==> src/rtl/bit_8_if.sv <==
// Request/response bundle for the bit_8 sequential signed multiplier.
// The master drives operands and start; the slave returns busy, done and Product.
interface bit_8_if;
  logic        start;
  logic [8:0]  Data_A;
  logic [8:0]  Data_B;
  logic        busy;
  logic        done;
  logic [17:0] Product;

  modport master (
    output start,
    output Data_A,
    output Data_B,
    input  busy,
    input  done,
    input  Product
  );

  modport slave (
    input  start,
    input  Data_A,
    input  Data_B,
    output busy,
    output done,
    output Product
  );
endinterface

==> src/rtl/bit_8.sv <==
// Sequential radix-2 Booth multiplier: 9x9 signed operands, 18-bit signed product.
// One product every 11 cycles; a new start is taken in DONE so results can run back-to-back.
module bit_8 (
   input logic   clk,
   input logic   rst_n,
   bit_8_if.slave bus
);

   typedef enum logic [1:0] {
      StIdle,
      StRun,
      StDone
   } state_e;

   state_e      state_q;
   logic [8:0]  mcand_q;
   logic [9:0]  acc_q;
   logic [8:0]  mplier_q;
   logic        q_m1_q;
   logic [3:0]  cnt_q;
   logic        busy_q;
   logic        done_q;
   logic [17:0] product_q;

   logic        accept;
   logic [9:0]  mcand_ext;
   logic [9:0]  sum;
   logic [9:0]  step_acc;
   logic [8:0]  step_mplier;
   logic        step_q_m1;

   // IDLE and DONE both return to IDLE on the next edge, so both may take a new request.
   assign accept = bus.start && ((state_q == StIdle) || (state_q == StDone));

   // Ten-bit accumulator so that subtracting -256 cannot wrap.
   always_comb begin
      mcand_ext = {mcand_q[8], mcand_q};
      sum       = acc_q;
      case ({mplier_q[0], q_m1_q})
         2'b01:   sum = acc_q + mcand_ext;
         2'b10:   sum = acc_q - mcand_ext;
         default: sum = acc_q;
      endcase
      step_acc    = {sum[9], sum[9:1]};
      step_mplier = {sum[0], mplier_q[8:1]};
      step_q_m1   = mplier_q[0];
   end

   always_ff @(posedge clk or negedge rst_n) begin
      if (!rst_n) begin
         state_q   <= StIdle;
         mcand_q   <= '0;
         acc_q     <= '0;
         mplier_q  <= '0;
         q_m1_q    <= 1'b0;
         cnt_q     <= '0;
         busy_q    <= 1'b0;
         done_q    <= 1'b0;
         product_q <= '0;
      end else begin
         done_q <= 1'b0;
         if (accept) begin
            mcand_q  <= bus.Data_A;
            mplier_q <= bus.Data_B;
            acc_q    <= '0;
            q_m1_q   <= 1'b0;
            cnt_q    <= 4'd9;
            busy_q   <= 1'b1;
            state_q  <= StRun;
         end else begin
            case (state_q)
               StIdle: begin
                  busy_q <= 1'b0;
               end
               StRun: begin
                  if (cnt_q != 4'd0) begin
                     acc_q    <= step_acc;
                     mplier_q <= step_mplier;
                     q_m1_q   <= step_q_m1;
                     cnt_q    <= cnt_q - 4'd1;
                  end else begin
                     // The 19-bit {acc, mplier} result always fits 18 signed bits.
                     product_q <= {acc_q[8:0], mplier_q};
                     done_q    <= 1'b1;
                     state_q   <= StDone;
                  end
               end
               StDone: begin
                  busy_q  <= 1'b0;
                  state_q <= StIdle;
               end
               default: begin
                  busy_q  <= 1'b0;
                  state_q <= StIdle;
               end
            endcase
         end
      end
   end

   assign bus.busy    = busy_q;
   assign bus.done    = done_q;
   assign bus.Product = product_q;

   a_done_implies_busy: assert property (@(posedge clk) disable iff (!rst_n) done_q |-> busy_q);
   a_busy_matches_state: assert property (@(posedge clk) disable iff (!rst_n)
      busy_q == (state_q != StIdle));

endmodule

==> src/flat_wrapper.sv <==
// flat-port wrapper written by rule: the top's interface ports become plain ports
module bit_8_flat 
  (clk, rst_n, bus_start, bus_Data_A, bus_Data_B, bus_busy, bus_done, bus_Product);
  bit_8_if bus_i ();
  input logic clk;
  input logic rst_n;
  input wire logic [$bits(bus_i.start)-1:0] bus_start;
  input wire logic [$bits(bus_i.Data_A)-1:0] bus_Data_A;
  input wire logic [$bits(bus_i.Data_B)-1:0] bus_Data_B;
  output wire logic [$bits(bus_i.busy)-1:0] bus_busy;
  output wire logic [$bits(bus_i.done)-1:0] bus_done;
  output wire logic [$bits(bus_i.Product)-1:0] bus_Product;
  assign bus_i.start = bus_start;
  assign bus_i.Data_A = bus_Data_A;
  assign bus_i.Data_B = bus_Data_B;
  assign bus_busy = bus_i.busy;
  assign bus_done = bus_i.done;
  assign bus_Product = bus_i.Product;
  bit_8 u_core (.clk(clk), .rst_n(rst_n), .bus(bus_i));
endmodule
==> config.mk <==
export PLATFORM = ihp-sg13g2
export DESIGN_NAME = bit_8_flat
export DESIGN_NICKNAME = d
export VERILOG_FILES = /design/src/rtl/bit_8_if.sv /design/src/rtl/bit_8.sv /design/src/flat_wrapper.sv
export SDC_FILE = /design/constraint.sdc
export NUM_CORES = 1
export LEC_CHECK = 0
export BUFFER_PORTS_ARGS = -buffer_cell sg13g2_buf_1
export CELL_PAD_IN_SITES_DETAIL_PLACEMENT = 2
export CELL_PAD_IN_SITES_GLOBAL_PLACEMENT = 2
export CORE_ASPECT_RATIO = 0.5
export CORE_MARGIN = 20
export CORE_UTILIZATION = 35
export CTS_BUF_LIST = sg13g2_buf_8 sg13g2_buf_16
export CTS_CLUSTER_SIZE = 5
export DETAILED_ROUTE_END_ITERATION = 8
export PLACE_DENSITY = 0.77
export SKIP_LAST_GASP = 1
export SLEW_MARGIN = 30
export SYNTH_ARGS = -nofsm -noshare
export SYNTH_HDL_FRONTEND = slang
export SYNTH_SLANG_ARGS = --single-unit
==> constraint.sdc <==
create_clock -name clk -period 1.79 [get_ports clk]
set_input_delay 0.2685 -clock clk [delete_from_list [all_inputs] [get_ports clk]]
set_output_delay 0.2685 -clock clk [all_outputs]
set_load 0.02 [all_outputs]
==> flow_summary.yaml <==
drt:
  vias: 2382
  drt_iter0_drc: 96
  ant_nets: 0
  drt_wl_total_mm: 11.5
  route.metal3.wl_mm: 4.90
  metal2_length_mm: 6.55
  viasPerCell: 6.19
  wl_metal4_um: 56
  top_layer_used: "Metal4"
  drc: 0
  dr.pass1.iters: 4
  wl_per_cell_um: 29.9
placed_design:
  placement.io_buffers: 40
  placed_cell_area_um2: 5590
  place_hpwl_mm: 8.92
  place_congestion: 0.484
sta:
  slew_headroom_pct: 86.4
  fin_setup_tns_ns: 0
  drv_fanout: 0
  fin_skew_ns: 0.00447
  fmax_mhz: 560
  setup_violations: 0
  rsz0062_at_grt: "true"
  tightestPinTransition_ns: 0.341
  fin_crit_ns: 1.78
  finalMaxSlewViolations: 0
  fin_crit_sh_pct: 99.7
  hold_viol: 0
  fin_hold_ws_ns: 0.246
finish:
  syn_to_final_growth_pct: 16.8
  num-nets-final: 406
  final_layout_size_suffix_gt1_share_pct: 8.05
  antenna_cells: 0
  design_area_um2: 5980
synthesis:
  syn_inst: 293
  synth_fp_nets: 314
  yosys.area.top_type: "dfrbpq_1"
  synth_top_cells_by_area: "dfrbpq_1 (52%), mux2_1 (8.5%), o21ai_1 (5.1%)"
  synth_top_cell_area_share_pct: 51.6
  ys_warn_count: 1
  synthSimpleGateAreaFrac_pct: 19.8
  synthMuxAreaShare_pct: 8.50
  ys_seq_area_share_pct: 51.6
  synth_comb_area_leader: "simple AND/OR/NAND/NOR gates"
  synth_compound_area_share_pct: 11.5
  synthXorXnorAreaFrac_pct: 5.67
  syn_area_per_cell_um2: 17.5
  netlist_area_um2: 5120
  synthDistinctLibCells: 30
  ys_ff_latch: 54
global_routing:
  overflow: 0
  grt_pass1_vias: 2628
  grt_start_max_net_pins: 9
  grt_pass1_wl_mm: 18.1
  gr-usage-all-layers_pct: 5.92
  antenna_found_initial: 0
worst_setup_path:
  cp.arrival_ns: 1.83
  r2r_start: "u_core.mplier_q[0]"
  critical_path_class: "flip-flop to flip-flop"
  reg2reg_depth: 12
  start_kind: "flip-flop"
  required_ns: 1.84
  reg2reg_slack_ns: 0.005
  crit_path_end_kind: "flip-flop"
  timing.rr.end: "u_core.acc_q[7]"
  critPathMaxFanout: 7
floorplanning:
  start_util_pct: 37.8
  coreArea_um2: 13600
  die_w_um: 211
  row_count: 21
  nWellTaps: 0
  io_pins: 41
  fp.dieH_um: 126
  die-area_um2: 26500
clock_tree:
  clk_path_buf_depth: 2
  hold_buffers: 0
  clock_latency_ns: 0.18
  cts_num_sinks: 54
  numCtsBuffers: 9
  htree_levels: 3
  cts_tree: "built"
  root_buffer: "buf_8"
  clk_pin_slew_worst_paths_ns: 0.03
min_path:
  hold_depth: 3
  worst_hold_path.endpoint: "u_core.mplier_q[4]"
  hp-class: "input pin to flip-flop"
  holdCritStartpoint: "bus_Data_B[4]"
run:
  maxCapViolations: 0
run_status:
  status: "finished, final reports clean"
[registers in the layout, indices dropped and copies added (netlist names)]
register,cells
u_core.state_q,2
u_core.acc_q,9
u_core.bus.Product,18
u_core.bus.busy,1
u_core.cnt_q,4
u_core.bus.done,1
u_core.mcand_q,9
u_core.mplier_q,9
u_core.q_m1_q,1
[kinds of logic after synthesis]
kind of cell / after synthesis
AO/OA/AOI/OAI: 60
XOR/XNOR: 20
buffers and inverters: 22
flip-flops: 54
multiplexers: 24
AND/OR/NAND/NOR: 113
[per-layer routing]
layer,up-vias,track usage [%]
Metal1,1246,-
Metal2,1122,15.2
Metal3,14,9.26
Metal4,0,0
Metal5,-,0
[critical path: stages, from the launching register on]
cell and delay [ns]:
dfrbpq_2 0.19, buf_1 0.08, nand2b_2 0.07, a22oi_1 0.10, a221oi_1 0.12, o21ai_1 0.17
nand3_1 0.15, nand3b_1 0.10, a21oi_2 0.13, o21ai_1 0.16, a21o_1 0.18, a21o_1 0.09
nand4_1 0.10
[cell usage in the layout (no fill, tap or decap), types with 3 or more instances in the layout]
cell	Yosys	final
a21oi_1	18	17
nor2_1	18	17
nor3_1	12	11
a21o_1	7	7
mux2_1	24	24
nor2b_1	8	7
dfrbpq_2	0	6
xnor2_1	15	15
inv_1	8	9
buf_1	13	90
a21oi_2	2	3
and2_1	12	11
nand4_1	5	5
dfrbpq_1	54	48
nand3b_1	3	3
nand3_1	10	10
nand2b_1	6	5
nand2_1	28	28
xor2_1	5	5
buf_8	0	9
o21ai_1	29	29
a22oi_1	3	3
buf_2	1	5
[metrics by stage]
step / util, % / worst slack (ns) / std cells
floorplan: - / 0.147 / 293
detailed placement: 41.2 / -0.0149 / 357
finish: 44.1 / 0.00539 / 385
global route: 44.1 / -0.182 / 385
CTS: 43.1 / 0.0124 / 371
global placement: 41.2 / 0.0886 / 357
[cell usage after synthesis, drive strengths merged]
| cell | n |
|---|---|
| a21o | 7 |
| a21oi | 20 |
| a221oi | 1 |
| a22oi | 3 |
| and2 | 12 |
| and3 | 1 |
| and4 | 2 |
| buf | 14 |
| dfrbpq | 54 |
| inv | 8 |
| mux2 | 24 |
| nand2 | 28 |
| nand2b | 6 |
| nand3 | 10 |
| nand3b | 3 |
| nand4 | 5 |
| nor2 | 18 |
| nor2b | 9 |
| nor3 | 12 |
| nor4 | 2 |
| o21ai | 29 |
| or2 | 1 |
| or3 | 2 |
| or4 | 2 |
| xnor2 | 15 |
| xor2 | 5 |
[worst max path at each step]
stage / startpoint / endpoint / slack, ns / cells past startpoint
2_1_floorplan: u_core.mplier_q[0] / u_core.acc_q[6] / 0.15 / 11
5_1_grt: u_core.mplier_q[0] / u_core.acc_q[7] / -0.18 / 12
4_1_cts: u_core.q_m1_q / u_core.acc_q[7] / 0.01 / 11
3_5_place_dp: u_core.mcand_q[0] / u_core.acc_q[7] / -0.01 / 12
3_3_place_gp: u_core.mcand_q[0] / u_core.acc_q[6] / 0.09 / 11
6_report: u_core.mplier_q[0] / u_core.acc_q[7] / 0.005 / 12
[final cells by class]
type                            count  area, µm²
Fill cell                         881       7580
Inverter                            8       45.4
Sequential cell                    54       2660
Timing Repair Buffer               95        699
Multi-Input combinational cell    217       2360
Clock buffer                        9        212
Clock inverter                      2       10.9
[what timing repair did]
action                                  4_1_cts  5_1_grt
resized for setup                             2       13
endpoints found under the setup margin        3        5
setup buffers                                 3       14
pin swaps                                     7       14
endpoints found under the hold margin         0        0
Power is not shown: default switching activity piles up to over one toggle a cycle in this logic, so the estimate is an artifact.
